File: src/rtl/answer_check_logic.sv
// Game-round controller placed after the question selector.
// It requests a question, latches the answer, and runs the per-question
// countdown. It grades the player's submission and keeps the score, lives and
// game-over status for the display and LED blocks.
//
// Handshake: question_enable is a one-cycle request. The selector replies
// later with a one-cycle question_ready, and correct_ans / selected_q_id are
// valid in that same cycle. A reply that arrives outside WAIT_Q is ignored.
// If no reply arrives within 8 cycles, the request is repeated.
module answer_check_logic #(
  parameter int TIME_LIMIT   = 9,
  parameter int RESULT_TICKS = 2,
  parameter int START_LIVES  = 3,
  parameter int SCORE_STEP   = 1
) (
  input  logic       clk_100mhz,
  input  logic       reset,
  input  logic       game_tick,
  input  logic       start,
  input  logic       submit,
  input  logic [3:0] answer_in,
  input  logic       question_ready,
  input  logic [3:0] correct_ans,
  input  logic [3:0] selected_q_id,
  output logic       question_enable,
  output logic [3:0] shown_q_id,
  output logic [3:0] time_left,
  output logic       result_valid,
  output logic       result_correct,
  output logic       result_timeout,
  output logic [7:0] score,
  output logic [1:0] lives,
  output logic       game_over,
  output logic [2:0] state_dbg
);

  typedef enum logic [2:0] {
    IDLE   = 3'd0,
    REQ    = 3'd1,
    WAIT_Q = 3'd2,
    ANSWER = 3'd3,
    RESULT = 3'd4,
    OVER   = 3'd5
  } state_t;

  localparam logic [3:0] TIME_LIMIT_V  = 4'(TIME_LIMIT);
  localparam logic [3:0] RES_LAST_V    = 4'(RESULT_TICKS - 1);
  localparam logic [1:0] START_LIVES_V = 2'(START_LIVES);
  localparam logic [8:0] SCORE_STEP_V  = 9'(SCORE_STEP);
  localparam logic [2:0] WAIT_LAST_V   = 3'd7;

  state_t     state_q, state_d;
  logic [3:0] ans_q, ans_d;
  logic [3:0] shown_q_id_q, shown_q_id_d;
  logic [3:0] time_left_q, time_left_d;
  logic       result_correct_q, result_correct_d;
  logic       result_timeout_q, result_timeout_d;
  logic [7:0] score_q, score_d;
  logic [1:0] lives_q, lives_d;
  logic [2:0] wait_cnt_q, wait_cnt_d;
  logic [3:0] res_cnt_q, res_cnt_d;

  logic [8:0] score_sum;
  logic [7:0] score_sat;
  logic [1:0] lives_dec;

  // Saturating score increment and floor-at-zero life loss used on grading
  always_comb begin
    score_sum = {1'b0, score_q} + SCORE_STEP_V;
    score_sat = (score_sum > 9'd255) ? 8'hFF : score_sum[7:0];
    lives_dec = (lives_q == 2'd0) ? 2'd0 : lives_q - 2'd1;
  end

  // Next-state and register updates for the round sequence
  always_comb begin
    state_d          = state_q;
    ans_d            = ans_q;
    shown_q_id_d     = shown_q_id_q;
    time_left_d      = time_left_q;
    result_correct_d = result_correct_q;
    result_timeout_d = result_timeout_q;
    score_d          = score_q;
    lives_d          = lives_q;
    wait_cnt_d       = wait_cnt_q;
    res_cnt_d        = res_cnt_q;

    case (state_q)
      IDLE, OVER: begin
        // A new game starts from either state with fresh score and lives
        if (start) begin
          score_d          = 8'd0;
          lives_d          = START_LIVES_V;
          result_correct_d = 1'b0;
          result_timeout_d = 1'b0;
          state_d          = REQ;
        end
      end
      REQ: begin
        wait_cnt_d = 3'd0;
        state_d    = WAIT_Q;
      end
      WAIT_Q: begin
        if (question_ready) begin
          ans_d        = correct_ans;
          shown_q_id_d = selected_q_id;
          time_left_d  = TIME_LIMIT_V;
          state_d      = ANSWER;
        end else if (wait_cnt_q == WAIT_LAST_V) begin
          state_d = REQ;
        end else begin
          wait_cnt_d = wait_cnt_q + 3'd1;
        end
      end
      ANSWER: begin
        // A submit beats a coincident tick; time_left is then left frozen
        if (submit) begin
          result_correct_d = (answer_in == ans_q);
          result_timeout_d = 1'b0;
          if (answer_in == ans_q) score_d = score_sat;
          else                    lives_d = lives_dec;
          res_cnt_d = 4'd0;
          state_d   = RESULT;
        end else if (game_tick) begin
          if (time_left_q == 4'd1) begin
            time_left_d      = 4'd0;
            result_timeout_d = 1'b1;
            result_correct_d = 1'b0;
            lives_d          = lives_dec;
            res_cnt_d        = 4'd0;
            state_d          = RESULT;
          end else begin
            time_left_d = time_left_q - 4'd1;
          end
        end
      end
      RESULT: begin
        if (game_tick) begin
          if (res_cnt_q == RES_LAST_V) begin
            if (lives_q == 2'd0) begin
              state_d = OVER;
            end else begin
              result_correct_d = 1'b0;
              result_timeout_d = 1'b0;
              state_d          = REQ;
            end
          end else begin
            res_cnt_d = res_cnt_q + 4'd1;
          end
        end
      end
      default: state_d = IDLE;
    endcase
  end

  // State and datapath registers with synchronous reset
  always_ff @(posedge clk_100mhz) begin
    if (reset) begin
      state_q          <= IDLE;
      ans_q            <= 4'd0;
      shown_q_id_q     <= 4'd0;
      time_left_q      <= 4'd0;
      result_correct_q <= 1'b0;
      result_timeout_q <= 1'b0;
      score_q          <= 8'd0;
      lives_q          <= START_LIVES_V;
      wait_cnt_q       <= 3'd0;
      res_cnt_q        <= 4'd0;
    end else begin
      state_q          <= state_d;
      ans_q            <= ans_d;
      shown_q_id_q     <= shown_q_id_d;
      time_left_q      <= time_left_d;
      result_correct_q <= result_correct_d;
      result_timeout_q <= result_timeout_d;
      score_q          <= score_d;
      lives_q          <= lives_d;
      wait_cnt_q       <= wait_cnt_d;
      res_cnt_q        <= res_cnt_d;
    end
  end

  // Outputs are decoded straight from state or driven from registers
  always_comb begin
    question_enable = (state_q == REQ);
    result_valid    = (state_q == RESULT);
    game_over       = (state_q == OVER);
    shown_q_id      = shown_q_id_q;
    time_left       = time_left_q;
    result_correct  = result_correct_q;
    result_timeout  = result_timeout_q;
    score           = score_q;
    lives           = lives_q;
    state_dbg       = state_q;
  end

endmodule

File: config.mk
export PLATFORM = asap7
export DESIGN_NAME = answer_check_logic
export DESIGN_NICKNAME = d
export VERILOG_FILES = /design/src/rtl/answer_check_logic.sv
export SDC_FILE = /design/constraint.sdc
export NUM_CORES = 1
export LEC_CHECK = 0
export ABC_AREA = 1
export BUFFER_PORTS_ARGS = -buffer_cell BUFx2_ASAP7_75t_R
export CORE_ASPECT_RATIO = 1.75
export CORE_MARGIN = 1
export CORE_UTILIZATION = 56
export CORNER = BC
export CTS_CLUSTER_SIZE = 40
export DETAILED_ROUTE_END_ITERATION = 16
export PLACE_DENSITY = 0.92
export SETUP_SLACK_MARGIN = 20.0
export SLEW_MARGIN = 0
export SYNTH_ARGS = -nofsm -noshare
export SYNTH_HDL_FRONTEND = slang
export SYNTH_SLANG_ARGS = --single-unit
File: constraint.sdc
# times in ps, capacitances in fF
create_clock -name clk_100mhz -period 270 [get_ports clk_100mhz]
set_input_delay 40.5 -clock clk_100mhz [delete_from_list [all_inputs] [get_ports clk_100mhz]]
set_output_delay 40.5 -clock clk_100mhz [all_outputs]
set_load 2 [all_outputs]
# After elaboration in Yosys (flattened, before gate mapping)
# Index checks and enable logic that the tools add are counted.
dict set report totals {
  ff_bits 34
  out_inout_bits 26
  word_cells 105
}
dict set report classes {
  add_sub_neg 5
  order_cmp 1
  n_eq_ne 25
  muxes 48
  reduce_logical 16
}
# op n
set op_table {}
lappend op_table {{4-bit two-way mux} 9}
lappend op_table {{3-bit two-way mux} 11}
lappend op_table {{8-bit two-way mux} 4}
lappend op_table {{2-bit inequality test, second input constant} 11}
lappend op_table {{4-bit one-hot mux with 2 select lines} 2}
lappend op_table {{8-bit one-hot mux with 2 select lines} 1}
lappend op_table {{3-bit one-hot mux with 5 select lines} 1}
lappend op_table {{2-bit two-way mux} 6}
lappend op_table {{3-bit inequality test, second input constant} 4}
lappend op_table {{1-bit two-way mux} 10}
lappend op_table {{5-bit AND reduction} 2}
lappend op_table {{8-bit by 1-bit adder with 9-bit output, second input constant} 1}
lappend op_table {{3-bit == test, second input constant} 3}
lappend op_table {{9-bit by 8-bit greater-than comparator with 1-bit output, second input constant} 1}
lappend op_table {{4-bit by 1-bit == test with 1-bit output, second input constant} 2}
lappend op_table {{4-bit AND reduction} 2}
lappend op_table {{2-bit nonzero test} 4}
lappend op_table {{7-bit AND reduction} 1}
lappend op_table {{3-bit by 2-bit == test with 1-bit output, second input constant} 2}
lappend op_table {{1-bit one-hot mux with 3 select lines} 2}
lappend op_table {{3-bit one-hot mux with 2 select lines} 1}
lappend op_table {{6-bit AND reduction} 1}
lappend op_table {{4-bit by 1-bit adder with 4-bit output, second input constant} 1}
lappend op_table {{4-bit == test} 1}
lappend op_table {{other kinds (12)} 12}

# Depth between registers and ports, before layout
# Gate-level depths: netlist (run 1).
dict set report logic_depth {
  ltp_word 6
  ltp_mapped 11
  ltp_nobuf 10
}

# Worst setup path after synthesis (run 1)
# OpenSTA, ideal clock, no wires.
dict set report synth_timing {
  path_kind {register to register}
  start {register state_q[1] (netlist: state_dbg[1])}
  end {register score_q[6] (netlist: score[6])}
  setup_ps 15.0
  arrival_time_ps 180.0
  required_time_ps 255.0
  path_slack_ps 75.0
  stages_incl_launch_ff 10
  period_less_slack_ps 195.0
  cell_sequence {DFFHQNx1 -> BUFx12f -> INVx6 -> NAND3x2 -> OAI21x1 -> NAND2x2 -> NOR2x2 -> NAND2x2 -> NAND2x1 -> AOI21x1}
}
dict set report synth_between {
  elab_chain_cells 4
  elab_cells_between_ends 10
}
# item line_no
set synth_rtl {}
lappend synth_rtl {{start, declared} 52} ;# state_t state_q, state_d;
lappend synth_rtl {{start signal, assigned} 169} ;# state_q <= state_d;
lappend synth_rtl {{3-bit == test or 3-bit logical NOT (tied branches)} 87} ;# case (state_q)
lappend synth_rtl {{2-bit OR reduction} 87}
lappend synth_rtl {{2-bit inequality test (no line) or 2-bit nonzero test (tied branches)} -}
lappend synth_rtl {{4-bit AND reduction (no line)} -}
lappend synth_rtl {{end signal, assigned} 175} ;# score_q <= score_d;
lappend synth_rtl {{end, declared} 58} ;# logic [7:0] score_q, score_d;
# Several ways; a longest one is shown, not always the timed one.
# A chain may end at the register's enable or synchronous reset.

# Final worst setup path (run 1)
dict set report layout_timing {
  start {register state_q[1] (netlist: state_dbg[1])}
  end {output port result_valid}
}
dict set report layout_between {
  elab_chain_cells 1
}
# item line_no
set layout_rtl {}
lappend layout_rtl {{3-bit == test} 185} ;# result_valid = (state_q == RESULT);
lappend layout_rtl {{end, declared} 28} ;# output logic result_valid,
# Every way passes these cells.

==> results of run 1 <==
[cells by family after synthesis]
family                    count (synthesis)  synth area share
AOI/OAI and AO/OA                        75             0.227
xor gates and xnor gates                 12            0.0531
buffers and inverters                    51            0.0938
DFF                                      34             0.274
and+or+nand+nor                         117             0.352
[metal layers]
layer	share of wire	vias up
M7	0	-
M3	0.59	104
M6	0	0
M5	0.043	0
M1	-	1020
M2	0.29	1262
M4	0.070	35
[report_power, final]
| group | leakage, nW | internal (mW) | switching, mW | total, mW |
|---|---|---|---|---|
| clock network | 0.353 | 0.0358 | 0.0651 | 0.101 |
| registers | 5.52 | 0.243 | 0.0395 | 0.282 |
| logic | 20.4 | 0.203 | 0.315 | 0.518 |
[placed cells by master (no fill, tap or decap), drive strengths merged]
cell type  instances
OAI21             16
XNOR2              4
AND3               6
NOR2              29
NOR3               9
NAND2             48
AO21              13
AOI22              1
AOI21             30
AND2              10
NAND3             11
OA21              11
XOR2               8
AND4               2
BUF               54
DFFHQN            34
OR4                2
INV               45
OA211              4
[through the flow]
| step | instance area [um2] | utilization | setup WS [ps] | hold WS [ps] |
|---|---|---|---|---|
| after floorplan | 36.2 | - | 75.0 | 35.2 |
| after global placement | 41.0 | 0.643 | 47.9 | 36.2 |
| after detailed placement | 41.0 | 0.643 | 47.4 | 36.3 |
| after CTS | 41.5 | 0.652 | 39.8 | 12.7 |
| after global routing | 41.5 | 0.652 | 31.3 | 10.1 |
| final | 41.5 | 0.652 | 40.3 | 13.7 |
[cell type report]
class                   instances  area (um2)  area share
clock buffers                   6       0.481      0.0116
clock inverters                 1      0.0729     0.00176
inverters                      44        2.30      0.0555
multi-input cells             204        22.9       0.552
flip-flops and latches         34        9.91       0.239
well taps                      78        2.27      0.0548
repair buffers                 48        3.57      0.0860
[Yosys cell counts, drive strengths merged, types with 4 or more instances]
cell type | count | share of area
AO21 | 13 | 0.031
NAND3 | 11 | 0.056
OA211 | 4 | 0.013
NAND2 | 48 | 0.13
OA21 | 11 | 0.031
XNOR2 | 4 | 0.018
INV | 44 | 0.064
NOR2 | 29 | 0.073
NOR3 | 9 | 0.047
BUF | 7 | 0.030
AND3 | 6 | 0.014
AOI21 | 30 | 0.097
DFFHQN | 34 | 0.27
AND2 | 10 | 0.024
OAI21 | 16 | 0.052
XOR2 | 8 | 0.035
[how the worst max path moves through the flow]
stage	start	to	slack, ps	cells after the start
after floorplan	state_dbg[1]	score[6]	75	9
after global placement	state_dbg[1]	res_cnt_q[0]	48	8
after detailed placement	state_dbg[1]	res_cnt_q[2]	47	8
after CTS	state_dbg[1]	result_valid	40	4
after global routing	state_dbg[1]	res_cnt_q[1]	31	8
final	state_dbg[1]	result_valid	40	4
[sequential cells by signal (all words and copies together), names as in the netlist]
register and cells:
ans_q 4, wait_cnt_q 3, result_timeout 1, res_cnt_q 4, time_left 4, state_dbg 3
lives 2, shown_q_id 4, score 8, result_correct 1
[worst max-delay path: cells and delay by family, from the launching register on]
kind | cells | cell delay, ps
flip-flops | 1 | 63
buffers and inverters | 3 | 63
AND/OR/NAND/NOR | 1 | 22
==> metrics.cfg, run 1 <==
[pwr]
p_leak_nw=26.2
power_density_nw_per_um2=21700
max-vdd-ir-drop_v=0.00463
power.total_uw=901

[final_layout]
finalNonFillerCells=415
area_growth_pct=14.7
drive_above_1_share=0.326
nFillCells=356
diodes=0
fin_nets=355

[grt]
grtUsagem4=0.0298
use_m3=0.193
grt_usage=0.0811
grt-busiest-layer=M3
grt_start_max_net_pins=14
use_m2=0.133
grt_pass1_vias=2508
grt_overflow=0
grt_pass1_wl_um=1060

[synthesis]
netlist_area_um2=36.2
synth_nets=307
synth_cells=289
avgSynthCellArea_um2=0.125
ys_warn_count=1
synth_ff_type=DFFHQNx1
synth_async_sr_flop_share=0
seq_area_frac_synth=0.274
yosys.cell_types.count=30
ys_seq_elements=34

[critical_path]
slowest_stage=DFFHQNx1
cp_cell_sequence=BUFx3, NAND3x2, INVx3, BUFx2
critPathKind=flop to output port
cp_data_arrival_time_ps=189
r2r_start=state_dbg[1]
crit_path_end_kind=output port
reg2reg_depth=8
critPathMaxStageDelay_ps=63
cp-start-kind=flop
cp_max_fo=6
r2r_slack_ps=42
required_ps=230
r2r_end=res_cnt_q[2]

[route]
wire_per_inst_um=1.47
route.m3.wl_um=360
num_vias=2421
drt_iter0_markers=24
drt-pass1-iter-count=2
routed_via_density=5.83
drt-m2-wl_um=180
routed_wl_um=611
wl_m4_um=43
drc=0
ant_nets=0

[clocking]
clk_pin_slew_ps=24
cts_made_buffers=5
clockBufferDepth=2
hold_buffers=0
cts_sinks=34
ctsResizeCount=0
cts_tree=done
root_buffer=BUFx2
insertion_delay_ps=39
cts_max_level=2
cts_setup_buffers=0

[sta]
slew_viol_final=0
hold_viol=0
fmax_mhz=4350
rsz0062_at_grt=false
finalCriticalPeriod_ps=230
slew_headroom=0.769
skew_ps=3.53
max_slew.worst_pin.slew_ps=73.8
period_share=0.851
setup_viol=0
fin_tns_setup_ps=0

[status]
status=finished clean

[worst_hold_path]
whs_path_depth=2
hold_start=selected_q_id[0]
min_path_type=input pin to flop
worstHoldEndpoint=shown_q_id[0]

[floorplan]
ioPinCount=44
design.core.area_um2=63.7
fp-row-count=39
die_w_um=8.08
die_area_um2=102
die_h_um=12.6
initial_core_util=0.569

[placement]
gp_congestion=0.514
dpl.cell_count=408
port_buffers=43
dp.final_hpwl_um=524

[job]
cap_violations=0

No activity file was read; power rests on OpenSTA's default activity.
==> inputs of run 2 (changes only) <==
PLACE_DENSITY = 0.8   (was 0.92)
==> run 2 against run 1 <==
Register-to-register slack hardly changed. First-iteration DRC count is 38% higher. Die area stayed put. Via count is 2.3% lower. Core utilization hardly changed.
==> metrics.cfg, run 2 (synthesized netlist as in run 1, its figures left out) <==
[status]
status=finished clean

[final_layout]
largest_reg_flops=8
drive_above_1_share=0.326
final_cell_mix=BUFx2, NAND2x1, INVx1
final_common_cell=BUFx2
nFillCells=368
diodes=0
fin_nets=356
area_growth_pct=14.7
final_core_util=0.652

[critical_path]
setup.worst_path.start=state_dbg[1]
reg2reg_depth=8
required_ps=296
crit_path_end_kind=flop
cp_max_fo=7
cp-start-kind=flop
cp-endpoint=score[3]
r2r_start=state_dbg[1]
r2r_slack_ps=42
r2r_end=score[3]
cp_data_arrival_time_ps=254
critPathKind=flop to flop

[grt]
grt_usage=0.0823
grt_pass1_wl_um=1060
grt_start_max_net_pins=20
grt_overflow=0
grt_pass1_vias=2444

[route]
routed_via_density=5.70
drt_iter0_markers=33
ant_nets=0
num_vias=2366
wire_per_inst_um=1.56
routed_wl_um=647
drt-pass1-iter-count=3
drc=0

[clocking]
insertion_delay_ps=38
root_buffer=BUFx2
cts_sinks=34
cts_made_buffers=5
cts_tree=done
cts_setup_buffers=0
clockBufferDepth=2
hold_buffers=0
ctsResizeCount=0
cts_max_level=2
clk_pin_slew_ps=22

[job]
cap_violations=0

[sta]
hold_viol=0
rsz0062_at_grt=false
fmax_mhz=4390
finalCriticalPeriod_ps=228
period_share=0.844
max_slew.worst_pin.slew_ps=71.1
slew_viol_final=0
skew_ps=2.60
slew_headroom=0.778
timing.hold.ws_ps=15.6
setup_viol=0
fin_tns_setup_ps=0

[placement]
port_buffers=43
gp_congestion=0.524
dp.final_hpwl_um=550

[floorplan]
die_area_um2=102
die_w_um=8.08
initial_core_util=0.569
ioPinCount=44
fp-row-count=39
design.core.area_um2=63.7
die_h_um=12.6

[pwr]
combinationalPowerShare=0.580
power_density_nw_per_um2=21700
max-vdd-ir-drop_v=0.00503
clockPowerShare=0.106
netSwitchingFraction=0.465
p_leak_nw=26.3
internal-power_uw=483
power_switching_uw=419
pwr-share-seq=0.314

[worst_hold_path]
min_path_type=input pin to flop

run 2: cell count changes in the layout (fill, tap and decap cells not counted), sizes merged:
cell and delta:
BUF +1, INV -1
run 2: layer usage:
metal	vias up	GRT usage	wire length (um)
M1	1022	-	-
M2	1247	0.132	203
M3	68	0.202	383
M4	29	0.0265	31
M5	0	0.0345	28
M6	0	0	0
M7	-	0	0
run 2: power by group through the flow:
stage	sequential [mW]	combinational, mW	clock (mW)
finish	0.283	0.524	0.0954
global placement	0.291	0.522	0
CTS	0.283	0.526	0.0978
floorplan	0.275	0.484	0
global route	0.286	0.546	0.102
detailed placement	0.292	0.525	0
run 2: area by class of cell:
| type | instances | area (um2) | area share |
|---|---|---|---|
| tap | 78 | 2.27 | 0.0548 |
| multi-input combinational | 204 | 22.9 | 0.551 |
| sequential | 34 | 9.91 | 0.239 |
| timing repair buffer | 49 | 3.66 | 0.0881 |
| clock buffer | 6 | 0.481 | 0.0116 |
| inverter | 44 | 2.30 | 0.0555 |
run 2: critical path, stage by stage (launching register included):
cell,delay (ps)
DFFHQNx1,68
INVx6,15
NAND3x2,25
OAI21x1,24
NAND2x2,25
NOR2x2,12
NAND2x2,20
NAND2x1,11
AOI21x1,10
run 2: worst min path at each step:
stage	start	endpoint	slack, ps	depth (start not counted)
floorplan	score[7]	score[7]	35	1
global placement	score[7]	score[7]	36	1
detailed placement	wait_cnt_q[2]	wait_cnt_q[2]	37	1
CTS	selected_q_id[1]	shown_q_id[1]	14	2
global route	selected_q_id[0]	shown_q_id[0]	13	2
finish	selected_q_id[3]	shown_q_id[3]	16	2
run 2: stage by stage:
| step | setup slack, ps | power (mW) | std cells | cell area, um2 |
|---|---|---|---|---|
| final | 42.1 | 0.902 | 415 | 41.5 |
| after global routing | 31.3 | 0.934 | 415 | 41.5 |
| after CTS | 42.9 | 0.907 | 415 | 41.5 |
| after detailed placement | 40.5 | 0.816 | 409 | 41.1 |
| after global placement | 44.9 | 0.813 | 409 | 41.1 |
| after floorplan | 75.0 | 0.759 | 289 | 36.2 |
==> inputs of run 3 (changes only) <==
clock period = 221 ps   (was 270 ps; I/O delays follow)
==> run 3 against run 2 <==
Sequential share of layout area fell by 1.6 points. Critical endpoint is now result_valid. First-iteration DRC count fell by 70%. Via count rose by 7.8%. Critical path depth fell by 4. Largest power group unchanged. Core utilization rose by 4.7 points. Combinational power rose by 48%. Hold slack got worse by 7.7 ps. Critical path type is now flop to output port. Total power rose by 35%.
==> metrics.cfg, run 3 (synthesized netlist as in run 1, its figures left out) <==
[status]
status=finished clean

[clocking]
cts_sinks=34
cts_max_level=2
root_buffer=BUFx2
hold_buffers=0
clockBufferDepth=2
cts_tree=done
clk_pin_slew_ps=22
cts_made_buffers=5
insertion_delay_ps=38

[final_layout]
finalInstanceArea_um2=44.5
drive_above_1_share=0.382
final_cell_mix=BUFx2, NAND2x1, INVx1
diodes=0
final_core_util=0.699
area_growth_pct=22.9
final_common_cell=BUFx2
nFillCells=361
fin_nets=380
largest_reg_flops=8
finalNonFillerCells=439

[floorplan]
fp-row-count=39
die_w_um=8.08
die_h_um=12.6
die_area_um2=102
ioPinCount=44
design.core.area_um2=63.7
initial_core_util=0.569

[critical_path]
cp_max_fo=6
cp-start-kind=flop
crit_path_end_kind=output port
required_ps=188
cp_data_arrival_time_ps=166
critPathKind=flop to output port

[grt]
grt_start_max_net_pins=14
grt_overflow=0
grt_pass1_wl_um=1090
grt_usage=0.0843
grt_pass1_vias=2531

[sta]
fin_tns_setup_ps=0
finalWorstSetupSlack_ps=21.7
setup_viol=0
hold_viol=0
skew_ps=2.71
period_share=0.902
rsz0062_at_grt=true
timing.hold.ws_ps=7.91
slew_headroom=0.793
max_slew.worst_pin.slew_ps=66.2
slew_viol_final=0
finalCriticalPeriod_ps=199
fmax_mhz=5020

[placement]
dp_slack_ps=-0.477
dp.final_hpwl_um=534
placed_area_um2=41.1
gp_congestion=0.524
port_buffers=43
dpl.cell_count=408

[pwr]
p_leak_nw=30.2
power.total_mw=1.22
power_density_nw_per_um2=27400
max-vdd-ir-drop_v=0.00525

[job]
cap_violations=0

[route]
num_vias=2551
ant_nets=0
routed_via_density=5.81
wire_per_inst_um=1.54
routed_wl_um=675
drc=0
drt-pass1-iter-count=3
drt_iter0_markers=10

[worst_hold_path]
min_path_type=input pin to flop

run 3: power by group:
part           internal [mW]  total, mW  switching, mW
clock network         0.0415      0.116         0.0747
registers              0.298      0.331         0.0338
logic                  0.339      0.774          0.435
total                  0.678       1.22          0.543
run 3: cell type report:
class,count,area (um2),share of cell area
flip-flops and latches,34,9.93,0.223
inverters,44,2.32,0.0521
clock buffers,6,0.481,0.0108
repair buffers,73,6.24,0.140
well taps,78,2.27,0.0511
multi-input cells,204,23.3,0.523
run 3: what timing repair did:
action / 4_1_cts / 5_1_grt
setup buffers: 7 / 18
gates cloned: 0 / 0
pin swaps: 7 / 14
setup endpoints to repair: 19 / 21
resized for setup: 5 / 5
run 3: path summary, 6_finish.rpt:
path	slack (ps)	depth (start not counted)	endpoint	start
setup / recovery	22	4	result_valid	state_dbg[1]
hold / removal	8	2	shown_q_id[2]	selected_q_id[2]
setup reg to reg	23	8	res_cnt_q[2]	state_dbg[1]
hold reg to reg	36	1	wait_cnt_q[2]	wait_cnt_q[2]
run 3: worst max-delay path: stages (launching register included):
cell and delay [ps]:
DFFHQNx2 55, BUFx6f 23, NAND3x2 20, INVx3 13, BUFx6f 15
run 3: layer usage:
metal / track usage / wire [um] / part of all wire / vias to the layer above
M1: - / - / - / 1067
M2: 0.137 / 203 / 0.30 / 1354
M3: 0.201 / 396 / 0.59 / 96
M4: 0.0265 / 40 / 0.059 / 34
M5: 0.0427 / 35 / 0.052 / 0
M6: 0 / 0 / 0 / 0
M7: 0 / 0 / 0 / -
